$ cat src/rtl/lc3b_types.sv
// ============================================================================
// Module   : lc3b_types
// Brief    : Shared LC-3b memory-hierarchy types and arbiter enums.
// Revision : 1.0
// ============================================================================
`default_nettype none

package lc3b_types;

  typedef logic [15:0]  lc3b_word;
  typedef logic [127:0] lc3b_line;

  typedef enum logic [1:0] {
    IDLE = 2'd0,
    BUSY = 2'd1,
    DONE = 2'd2
  } pmem_arb_state_t;

  typedef logic arb_id_t;
  localparam arb_id_t ARB_I = 1'b0;
  localparam arb_id_t ARB_D = 1'b1;

endpackage

`default_nettype wire

$ cat src/rtl/arb_rr2.sv
// ============================================================================
// Module   : arb_rr2
// Brief    : Two-way round-robin pick between icache and dcache requesters.
// Revision : 1.0
// ============================================================================
`default_nettype none

module arb_rr2
  import lc3b_types::*;
(
  input  logic    req_i,
  input  logic    req_d,
  input  arb_id_t last_grant,
  output arb_id_t grant
);

  always_comb begin
    grant = ARB_I;
    if (req_i && req_d) begin
      grant = ~last_grant;
    end else if (req_d) begin
      grant = ARB_D;
    end
  end

endmodule

`default_nettype wire

$ cat src/rtl/pmem_arbiter.sv
// ============================================================================
// Module   : pmem_arbiter
// Brief    : Shares one physical-memory port between icache and dcache.
// Revision : 1.0
// ============================================================================
`default_nettype none

module pmem_arbiter
  import lc3b_types::*;
#(
  parameter bit FIRST_GRANT = 1'b0
) (
  input  logic     clk,
  input  logic     rst_n,
  input  logic     i_read,
  input  logic     i_write,
  input  lc3b_word i_address,
  input  lc3b_line i_wdata,
  output lc3b_line i_rdata,
  output logic     i_resp,
  input  logic     d_read,
  input  logic     d_write,
  input  lc3b_word d_address,
  input  lc3b_line d_wdata,
  output lc3b_line d_rdata,
  output logic     d_resp,
  output logic     mem_read,
  output logic     mem_write,
  output lc3b_word mem_address,
  output lc3b_line mem_wdata,
  input  lc3b_line mem_rdata,
  input  logic     mem_resp
);

  pmem_arb_state_t r_state, w_next_state;
  arb_id_t  r_last_grant, r_grant_id, w_pick;
  logic     r_mem_read, r_mem_write, r_i_resp, r_d_resp;
  lc3b_word r_mem_address;
  lc3b_line r_mem_wdata, r_i_rdata, r_d_rdata;

  logic w_req_i, w_req_d, w_any_req, w_req_read, w_req_write;

  assign w_req_i   = i_read | i_write;
  assign w_req_d   = d_read | d_write;
  assign w_any_req = w_req_i | w_req_d;

  arb_rr2 u_arb_rr2 (
    .req_i      (w_req_i),
    .req_d      (w_req_d),
    .last_grant (r_last_grant),
    .grant      (w_pick)
  );

  assign w_req_read  = (w_pick == ARB_D) ? d_read  : i_read;
  assign w_req_write = (w_pick == ARB_D) ? d_write : i_write;

  always_ff @(posedge clk or negedge rst_n) begin
    if (!rst_n) begin
      r_state <= IDLE;
    end else begin
      r_state <= w_next_state;
    end
  end

  always_comb begin
    w_next_state = r_state;
    case (r_state)
      IDLE:    if (w_any_req) w_next_state = BUSY;
      BUSY:    if (mem_resp)  w_next_state = DONE;
      DONE:    w_next_state = IDLE;
      default: w_next_state = IDLE;
    endcase
  end

  // Command and response registers; resp pulses last exactly one cycle (DONE).
  always_ff @(posedge clk or negedge rst_n) begin
    if (!rst_n) begin
      r_mem_read    <= 1'b0;
      r_mem_write   <= 1'b0;
      r_mem_address <= '0;
      r_mem_wdata   <= '0;
      r_i_rdata     <= '0;
      r_d_rdata     <= '0;
      r_i_resp      <= 1'b0;
      r_d_resp      <= 1'b0;
      r_last_grant  <= arb_id_t'(~FIRST_GRANT);
      r_grant_id    <= ARB_I;
    end else begin
      r_i_resp <= 1'b0;
      r_d_resp <= 1'b0;
      case (r_state)
        IDLE: begin
          if (w_any_req) begin
            r_grant_id    <= w_pick;
            r_last_grant  <= w_pick;
            r_mem_address <= (w_pick == ARB_D) ? d_address : i_address;
            r_mem_wdata   <= (w_pick == ARB_D) ? d_wdata   : i_wdata;
            r_mem_write   <= w_req_write;
            r_mem_read    <= w_req_read & ~w_req_write;
          end
        end
        BUSY: begin
          if (mem_resp) begin
            r_mem_read  <= 1'b0;
            r_mem_write <= 1'b0;
            if (r_grant_id == ARB_D) begin
              r_d_rdata <= mem_rdata;
              r_d_resp  <= 1'b1;
            end else begin
              r_i_rdata <= mem_rdata;
              r_i_resp  <= 1'b1;
            end
          end
        end
        default: ;
      endcase
    end
  end

  assign mem_read    = r_mem_read;
  assign mem_write   = r_mem_write;
  assign mem_address = r_mem_address;
  assign mem_wdata   = r_mem_wdata;
  assign i_rdata     = r_i_rdata;
  assign d_rdata     = r_d_rdata;
  assign i_resp      = r_i_resp;
  assign d_resp      = r_d_resp;

endmodule

`default_nettype wire

$ cat config.mk
export PLATFORM = ihp-sg13g2
export DESIGN_NAME = pmem_arbiter
export DESIGN_NICKNAME = d
export VERILOG_FILES = /design/src/rtl/lc3b_types.sv /design/src/rtl/arb_rr2.sv /design/src/rtl/pmem_arbiter.sv
export SDC_FILE = /design/constraint.sdc
export NUM_CORES = 1
export LEC_CHECK = 0
export BUFFER_PORTS_ARGS = -buffer_cell sg13g2_buf_2
export CORE_ASPECT_RATIO = 1.2
export CORE_MARGIN = 22
export CORE_UTILIZATION = 53
export CTS_BUF_LIST = sg13g2_buf_16
export DETAILED_ROUTE_END_ITERATION = 10
export PLACE_DENSITY = 0.91
export SETUP_SLACK_MARGIN = 0.02
export SLEW_MARGIN = 20
export SYNTH_ARGS = -nofsm -noshare
export SYNTH_HDL_FRONTEND = slang
export SYNTH_HIERARCHICAL = 1
export SYNTH_SLANG_ARGS = --single-unit
$ cat constraint.sdc
create_clock -name clk -period 3.2 [get_ports clk]
set_input_delay 0.8 -clock clk [delete_from_list [all_inputs] [get_ports clk]]
set_output_delay 0.8 -clock clk [all_outputs]
set_load 0.005 [all_outputs]
## Word-level counts from Yosys, hierarchy flattened

Index checks and enable logic that the tools add are counted.

| storage, ports and cells | value |
|---|---|
| memories | 0 |
| logic and storage cells | 49 |
| latch bits | 0 |
| input bits | 423 |
| register bits after elaboration | 408 |
| RAM bits | 0 |
| bits in read-only memories | 0 |
| output and inout bits | 404 |

| operators by class | value |
|---|---|
| magnitude comparators | 0 |
| divide/modulo/power cells | 0 |
| shift-type cells | 0 |
| add/sub/neg operators | 0 |
| bitwise gates (word level) | 7 |
| multipliers | 0 |
| reductions and logical operators | 8 |
| equality and inequality tests | 3 |
| mux-type cells | 20 |

Operators with widths:

| operator | count |
|---|---|
| two-way mux 128 bit | 1 |
| two-way mux 16 bit | 1 |
| two-way mux 1 bit | 13 |
| AND reduction 3 bit | 3 |
| two-way mux 2 bit | 2 |
| inequality test 2 bit, second input constant | 2 |
| case mux 1 bit (2 select lines) | 2 |
| case mux 2 bit (2 select lines) | 1 |
| AND reduction 2 bit | 2 |
| inverter 1 bit | 3 |
| OR 1 bit | 3 |
| equality test 2 x 1 -> 1 bit, second input constant | 1 |
| logical NOT 2 bit | 1 |
| nonzero test 2 bit | 1 |
| bitwise AND 1 bit | 1 |
| logical AND 1 bit | 1 |

## Logic depth before layout (Yosys ltp)

Gate-level depths: netlist of run 1.

| logic depth | value |
|---|---|
| word-level depth | 8 |
| depth in mapped cells | 8 |
| depth with buffers taken out | 6 |

## Hierarchy

Netlist of run 1, hierarchy kept.

Modules (own cells, without submodules):

| module | times used | cells an instance | seq. area each (um2) | area an instance (um2) |
|---|---|---|---|---|
| pmem_arbiter | 1 | 1038 | 19987.4 | 31693.9 |
| arb_rr2 | 1 | 2 | 0.0 | 21.8 |

## Worst setup path after synthesis of run 1

Ideal clock, no wire load.

| path | value |
|---|---|
| path type | in2reg |
| start | input port i_read |
| end | register r_mem_wdata[106], in the netlist mem_wdata[106] |
| path buffers | 3 |
| stages | 7 |
| data required time | 3.078 ns |
| arrival time | 1.595 ns |
| setup slack | 1.483 ns |
| library setup time | 0.122 ns |
| cell sequence | or2_1 > a21oi_2 > buf_2 > buf_4 > buf_2 > mux2_1 > mux2_1 |

| on the way | value |
|---|---|
| word-level cells in the longest chain between the ends | 4 |
| elaborated cells on any way between the ends | 6 |
| those cells by class | mux: 2; bitwise: 2; reduce/logical: 2 |

Ends and longest elaborated chain:

| item | line | RTL |
|---|---|---|
| start: declaration | pmem_arbiter.sv:15 | `input logic i_read,` |
| OR 1 bit | pmem_arbiter.sv:43 | `assign w_req_i = i_read \| i_write;` |
| logical AND 1 bit | arb_rr2.sv:19 | `if (req_i && req_d) begin` |
| two-way mux 1 bit | arb_rr2.sv:19 |  |
| named net w_pick | pmem_arbiter.sv:36 | `arb_id_t r_last_grant, r_grant_id, w_pick;` |
| two-way mux 128 bit | pmem_arbiter.sv:97 | `r_mem_wdata <= (w_pick == ARB_D) ? d_wdata : i_wdata;` |
| end signal: assignment | pmem_arbiter.sv:97 |  |
| end: declaration | pmem_arbiter.sv:39 | `lc3b_line r_mem_wdata, r_i_rdata, r_d_rdata;` |

The timed path passes the listed nets, and every way through them passes these cells.
A chain may end at the register's enable or synchronous reset.

## Final worst setup path of run 1

| path | value |
|---|---|
| start | input port i_read |
| end | register r_mem_wdata[4], in the netlist mem_wdata[4] |

| on the way | value |
|---|---|
| word-level cells in the longest chain between the ends | 4 |
| elaborated cells on any way between the ends | 6 |
| those cells by class | mux: 2; bitwise: 2; reduce/logical: 2 |

Ends and longest elaborated chain:

| item | line | RTL |
|---|---|---|
| OR 1 bit | pmem_arbiter.sv:43 |  |
| named net w_req_i | pmem_arbiter.sv:41 | `logic w_req_i, w_req_d, w_any_req, w_req_read, w_req_write;` |
| logical AND 1 bit | arb_rr2.sv:19 |  |
| two-way mux 1 bit | arb_rr2.sv:19 |  |
| named net w_pick | pmem_arbiter.sv:36 |  |
| two-way mux 128 bit | pmem_arbiter.sv:97 |  |

The timed path passes the listed nets, and every way through them passes these cells.

==> summary.txt, run 1 <==
Floorplanning
  • Count of pins on the block boundary: 827
  • Floorplan core area: just under 60000 um2
  • Effective utilization at floorplan: 0.537
  • Die W: about 270 um
  • Die Area: around 83000 um2
  • Height of the chip: 312 um
  • Num tapcells: 0
  • Row count: 70

Detailed routing
  • Drt first pass iters: 5
  • Drt via density: 6.52
  • Number of nets with antenna violations after detailed routing: 0
  • Via count of the routed design: 13.3k
  • WL Metal2: 50600 um
  • WL/cell: 48.2 um
  • Initial DRC Count: around 1.0k
  • Detailed-route wire length: 97900 um
  • Detailed-route DRC error count: 0
  • Total Metal3 wirelength after detailed routing: 42900 um
  • Metal4 WL post-DR: 4260 um

CTS
  • Clock tree root driver cell: sg13g2_buf_16
  • Max clock buf depth: 3
  • Clock insertion delay at the later pin of the skew report: between 0.2 and 0.3 ns
  • Total clock buffers created by CTS: 60
  • CTS tree: done
  • # resized after CTS: 0
  • Setup bufs post-CTS: 0
  • Sink Count: a little over 400
  • Number of H-tree levels: 3
  • # hold bufs at CTS: 0
  • Clock-pin slew of the registers on the worst-case setup and hold paths: 0.02 ns

Flow run
  • Number of maximum-capacitance constraint violations: 0

Finish
  • Post-route cell area: about 42000 um2
  • Count of filler cells inserted in the layout: 2166
  • Utilization after layout: 0.708
  • Fraction of final layout cells sized beyond drive strength 1: 0.450
  • Number of standard cells in the final layout excluding fillers: 2032
  • Area added between synthesis and finish: 31.9%
  • Final #Nets: around 2.5k
  • Number of diodes: 0

GRT
  • Antenna violations before repair: 0
  • Metal4 Usage GRT: 0.00564
  • First-pass GRT wire length: ~130000 um
  • Number of global-route vias before repair: 14.0k
  • Global Route Metal2 Usage: 0.373
  • Metal3 layer usage reported by global route: 0.230
  • Leftover overflow at the end of global routing: 0
  • Gr usage total: 0.148
  • Top Usage Layer GRT: Metal2
  • Maximum number of pins on one net before global-route repair: 9

Power
  • Leakage: 1510 nW
  • VDD IR max: 6990 uV
  • Total power divided by cell area: approximately 540 nW/um2

Worst setup path
  • Arrival time of the worst setup path: 2.26 ns
  • Ordered cell list for the critical path: buf_2 > or2_1 > a21oi_2 > buf_2 > buf_1 > buf_1 > mux2_1 > mux2_1
  • Critical-path cell with the highest stage delay: sg13g2_buf_1
  • Setup crit end kind: flip-flop
  • Worst setup slack for register-to-register paths: ~1.5 ns
  • Element type at the critical path start: input port
  • Crit Path Max Fanout: 8
  • Worst EP required: 3.36 ns
  • Startpoint-to-endpoint class of the critical path: input port to flip-flop
  • Slowest cell delay on critical path: approximately 0.27 ns

STA
  • Max-Slew Margin vs Limit: 0.809
  • Slew @ Worst Pin: between 0.4 and 0.5 ns
  • Final Max Slew Viols: 0
  • Unrepaired setup endpoints after global routing: false
  • Share of the clock period used by the worst path after layout: 0.659
  • Sum of negative setup slack: 0 ns
  • Clock period minus final worst setup slack: 2.11 ns
  • Number of max-fanout violations in the final report: 0
  • Hold Fails Final Rpt: 0
  • Worst clock skew on the final layout: 0.00888 ns
  • F_max: 474 MHz
  • Number of setup violations in the final report: 0

Place
  • Area of placed instances: 38900 um2
  • I/O Buffers: 826
  • Sum of net half-perimeters after detailed placement: between 70000 and 80000 um
  • RD Place Congestion: 0.677
  • Cell Count Post-Placement: 1967

Synth
  • Post-synthesis cell area: between 30000 and 40000 um2
  • Top_reg_cell synth: sg13g2_dfrbpq_1
  • Synthesized netlist cell count: 1040
  • Yosys reg bits: 408
  • Yosys warnings: 4
  • Top post-synthesis cells by area: sg13g2_dfrbpq_1 (63%), sg13g2_mux2_1 (31%), sg13g2_buf_16 (3.4%)
  • Count of distinct cell types in the synthesized netlist: 19
  • Biggest area consumer among synthesized cells: sg13g2_dfrbpq_1
  • Nets in the synthesized netlist: 1463
  • Portion of synthesized cell area occupied by the leading cell type: 0.630
  • Most common library cells after synthesis: sg13g2_mux2_1 (549), sg13g2_dfrbpq_1 (408), sg13g2_buf_16 (24)
  • Most frequent cell after synthesis: sg13g2_mux2_1
  • Sequential cell area fraction in the yosys report: 0.630
  • Syn_area_per_cell: 30.5 um2

Run status
  • Run status: finished clean

Worst hold path
  • Type of the tightest min-delay check: flip-flop to flip-flop
critical path, delay by kind of cell:
| kind | cells | cell delay, ns |
|---|---|---|
| buffers and inverters | 4 | 0.74 |
| and+or+nand+nor | 1 | 0.12 |
| AOI/OAI and AO/OA | 1 | 0.23 |
| muxes | 2 | 0.38 |
report_power, final:
group | internal [mW] | total (mW) | switching, mW
clock network | 2.95 | 4.46 | 1.51
registers | 10.5 | 11.6 | 1.09
logic | 3.72 | 6.40 | 2.68
registers in the layout (all words and copies together) (netlist names):
signal,flops
i_rdata,128
r_state,2
mem_address,16
mem_read,1
d_rdata,128
mem_write,1
i_resp,1
mem_wdata,128
r_last_grant,1
r_grant_id,1
d_resp,1
area by class of cell:
type | count | area (um2) | area share
sequential | 408 | 20000 | 0.478
inverter | 5 | 29.0 | 0.000694
multi-input combinational | 565 | 10100 | 0.243
timing repair buffer | 989 | 8720 | 0.209
clock buffer | 65 | 2950 | 0.0705
cell families after synthesis:
kind of cell / after synthesis / share of synthesized area
DFF: 408 / 0.630
buffers and inverters: 67 / 0.0498
muxes: 549 / 0.314
and+or+nand+nor: 13 / 0.00486
AOI/OAI and AO/OA: 3 / 0.00103
per-layer routing:
layer | share of wire | up-vias
Metal4 | 0.044 | 18
Metal5 | 0.0016 | -
Metal3 | 0.44 | 517
Metal1 | - | 6059
Metal2 | 0.52 | 6662
path summary, 6_finish.rpt:
check                         startpoint             to  depth (start not counted)
setup / recovery                  i_read   mem_wdata[4]                          8
hold / removal             mem_wdata[35]  mem_wdata[35]                          1
setup reg to reg              r_state[0]    d_rdata[73]                          5
hold reg to reg            mem_wdata[35]  mem_wdata[35]                          1
max in group asynchronous          rst_n    i_rdata[64]                          5
min in group asynchronous          rst_n    d_rdata[31]                          1
placed cells by master (no fill, tap or decap):
cell type,Yosys,layout
sg13g2_nand2b_1,2,2
sg13g2_inv_1,4,4
sg13g2_or2_1,2,2
sg13g2_or3_2,1,1
sg13g2_buf_1,3,146
sg13g2_dfrbpq_1,408,408
sg13g2_buf_16,24,65
sg13g2_inv_2,1,1
sg13g2_mux2_1,549,549
sg13g2_nand3b_1,2,2
sg13g2_a21oi_2,1,1
sg13g2_nor3_2,1,1
sg13g2_buf_4,12,3
sg13g2_nor4_2,1,1
sg13g2_nor2_2,2,2
sg13g2_and2_1,2,2
sg13g2_buf_2,19,840
sg13g2_o21ai_1,2,2
stage by stage:
stage | total power [mW] | hold slack, ns | worst slack (ns)
floorplan | 14.6 | 0.299 | 1.48
global placement | 17.5 | 0.307 | 0.901
detailed placement | 17.7 | 0.309 | 0.838
CTS | 22.4 | 0.316 | 1.19
global route | 23.1 | 0.321 | 1.09
finish | 22.4 | 0.314 | 1.09
(Power assumes the default switching activity.)
==> run 2, diff against run 1 <==
--- a/config.mk
+++ b/config.mk
@@ -8,10 +8,10 @@
 export BUFFER_PORTS_ARGS = -buffer_cell sg13g2_buf_2
 export CORE_ASPECT_RATIO = 1.2
 export CORE_MARGIN = 22
-export CORE_UTILIZATION = 53
+export CORE_UTILIZATION = 44
 export CTS_BUF_LIST = sg13g2_buf_16
 export DETAILED_ROUTE_END_ITERATION = 10
-export PLACE_DENSITY = 0.91
+export PLACE_DENSITY = 0.81
 export SETUP_SLACK_MARGIN = 0.02
 export SLEW_MARGIN = 20
 export SYNTH_ARGS = -nofsm -noshare
==> constraint.sdc (replaced) <==
create_clock -name clk -period 1.9 [get_ports clk]
set_input_delay 0.475 -clock clk [delete_from_list [all_inputs] [get_ports clk]]
set_output_delay 0.475 -clock clk [all_outputs]
set_load 0.005 [all_outputs]
==> run 2 against run 1 <==
- cell area rose by 1.4%
- cell count rose by 1.5%
- sequential share of layout area fell by 0.66 points
- register-to-register slack got worse by 0.93 ns
==> summary.txt, run 2 (synthesis results as in run 1) <==
Worst setup path
  • Worst setup startpoint: i_write
  • Arrival time of the worst setup path: about 1.6 ns
  • Most repeated library cell on the critical path: sg13g2_buf_2
  • Buf+Inv Stages, Crit Path: 3
  • Element type at the critical path start: input port
  • Setup crit end kind: flip-flop
  • Slowest cell delay on critical path: roughly 0.33 ns
  • Critical-path cell with the highest stage delay: sg13g2_nor3_2
  • Worst EP required: 2.06 ns
  • Startpoint-to-endpoint class of the critical path: input port to flip-flop
  • Ordered cell list for the critical path: buf_2 > nor4_2 > nor3_2 > buf_2 > buf_1 > mux2_1
  • Cell class contributing the biggest share of worst-path delay: buffers and inverters
  • Crit Path Max Fanout: 8
  • Start of the worst register-to-register path: r_state[0]

Detailed routing
  • Via count of the routed design: 12.5k
  • Metal4 WL post-DR: 1700 um
  • Detailed-route DRC error count: 0
  • Initial DRC Count: 494
  • Drt first pass iters: 5
  • Detailed-route wire length: 90300 um
  • Number of nets with antenna violations after detailed routing: 0
  • WL Metal2: 47100 um
  • Drt via density: 6.05
  • Total Metal3 wirelength after detailed routing: ~42000 um
  • WL/cell: 43.8 um

Worst hold path
  • Beginning of the worst hold path: d_rdata[34]
  • Type of the tightest min-delay check: flip-flop to flip-flop

Power
  • Leakage: 2210 nW
  • VDD IR max: ~11000 uV
  • Total power divided by cell area: 885 nW/um2

CTS
  • Clock tree root driver cell: sg13g2_buf_16
  • Number of H-tree levels: 3
  • CTS tree: done
  • Setup bufs post-CTS: 0
  • Clock-pin slew of the registers on the worst-case setup and hold paths: 0.03 ns
  • Total clock buffers created by CTS: 60
  • Clock insertion delay at the later pin of the skew report: 0.28 ns
  • # resized after CTS: 0
  • Max clock buf depth: 3
  • Sink Count: 408
  • # hold bufs at CTS: 0

Flow run
  • Number of maximum-capacitance constraint violations: 0

STA
  • Number of setup violations in the final report: 0
  • F_max: ~700 MHz
  • Unrepaired setup endpoints after global routing: false
  • Clock period minus final worst setup slack: 1.42 ns
  • Number of max-fanout violations in the final report: 0
  • Final Max Slew Viols: 0
  • Sum of negative setup slack: 0 ns
  • Worst Hold Margin: between 0.3 and 0.4 ns
  • Share of the clock period used by the worst path after layout: 0.750
  • Worst clock skew on the final layout: 0.00933 ns
  • Hold Fails Final Rpt: 0
  • Max-Slew Margin vs Limit: 0.837
  • Slew @ Worst Pin: 0.408 ns

Floorplanning
  • Height of the chip: 338 um
  • Num tapcells: 0
  • Effective utilization at floorplan: 0.445
  • Floorplan core area: 71300 um2
  • Die W: between 200 and 300 um
  • Row count: 77
  • Count of pins on the block boundary: 827
  • Die Area: between 90000 and 100000 um2

GRT
  • Antenna violations before repair: 0
  • Leftover overflow at the end of global routing: 0
  • Gr usage total: 0.117
  • First-pass GRT wire length: 124000 um
  • Number of global-route vias before repair: around 14k
  • Maximum number of pins on one net before global-route repair: 9

Finish
  • Top library cells by usage in the layout, fill and taps aside: sg13g2_buf_2 (872), sg13g2_mux2_1 (549), sg13g2_dfrbpq_1 (408), sg13g2_buf_1 (125), sg13g2_buf_16 (65)
  • Most common library cell in the layout ignoring fill and taps: sg13g2_buf_2
  • Final #Nets: roughly 2.5k
  • Post-route cell area: 42400 um2
  • Fraction of final layout cells sized beyond drive strength 1: 0.469
  • Area added between synthesis and finish: 33.7%
  • Number of diodes: 0

Place
  • Area of placed instances: 39500 um2
  • RD Place Congestion: ~0.72
  • Sum of net half-perimeters after detailed placement: 76900 um
  • I/O Buffers: a little over 800

Run status
  • Run status: finished clean
[run 2: cell count changes in the layout (fill, tap and decap cells not counted)]
cell	delta
sg13g2_buf_1	-21
sg13g2_buf_2	+32
sg13g2_buf_4	+3
sg13g2_buf_8	+17
[run 2: layer usage]
metal | global-route usage | share of wire | vias up
Metal5 | 0 | 0 | -
Metal1 | - | - | 6133
Metal2 | 0.283 | 0.52 | 6166
Metal3 | 0.191 | 0.46 | 177
Metal4 | 0.00357 | 0.019 | 0
[run 2: worst paths after layout]
| path | cells after the start | to | slack [ns] |
|---|---|---|---|
| max | 6 | mem_wdata[37] | 0.48 |
| min | 1 | d_rdata[34] | 0.31 |
| max reg2reg | 4 | mem_wdata[37] | 0.57 |
| min reg2reg | 1 | d_rdata[34] | 0.31 |
| max in group asynchronous | 5 | mem_wdata[58] | 0.59 |
| min in group asynchronous | 1 | d_rdata[54] | 0.50 |
[run 2: area by class of cell]
class / count / area (um2)
fillers: 3314 / 28800
flip-flops and latches: 408 / 20000
multi-input cells: 565 / 10100
repair buffers: 1020 / 9310
clock buffers: 65 / 2950
inverters: 5 / 29.0
[run 2: per-stage QoR]
step           utilization  std cells  setup WS [ns]  power (mW)
2_1_floorplan            -       1040          0.508        24.6
3_3_place_gp         0.554       1996          0.213        29.8
3_5_place_dp         0.554       1998          0.163        30.1
4_1_cts              0.595       2063          0.505        37.6
5_1_grt              0.595       2063          0.432        38.8
6_report             0.595       2063          0.476        37.5
[run 2: report_power, final]
part,internal (mW),switching [mW]
logic,6.48,4.41
registers,17.6,1.60
clock network,4.97,2.46
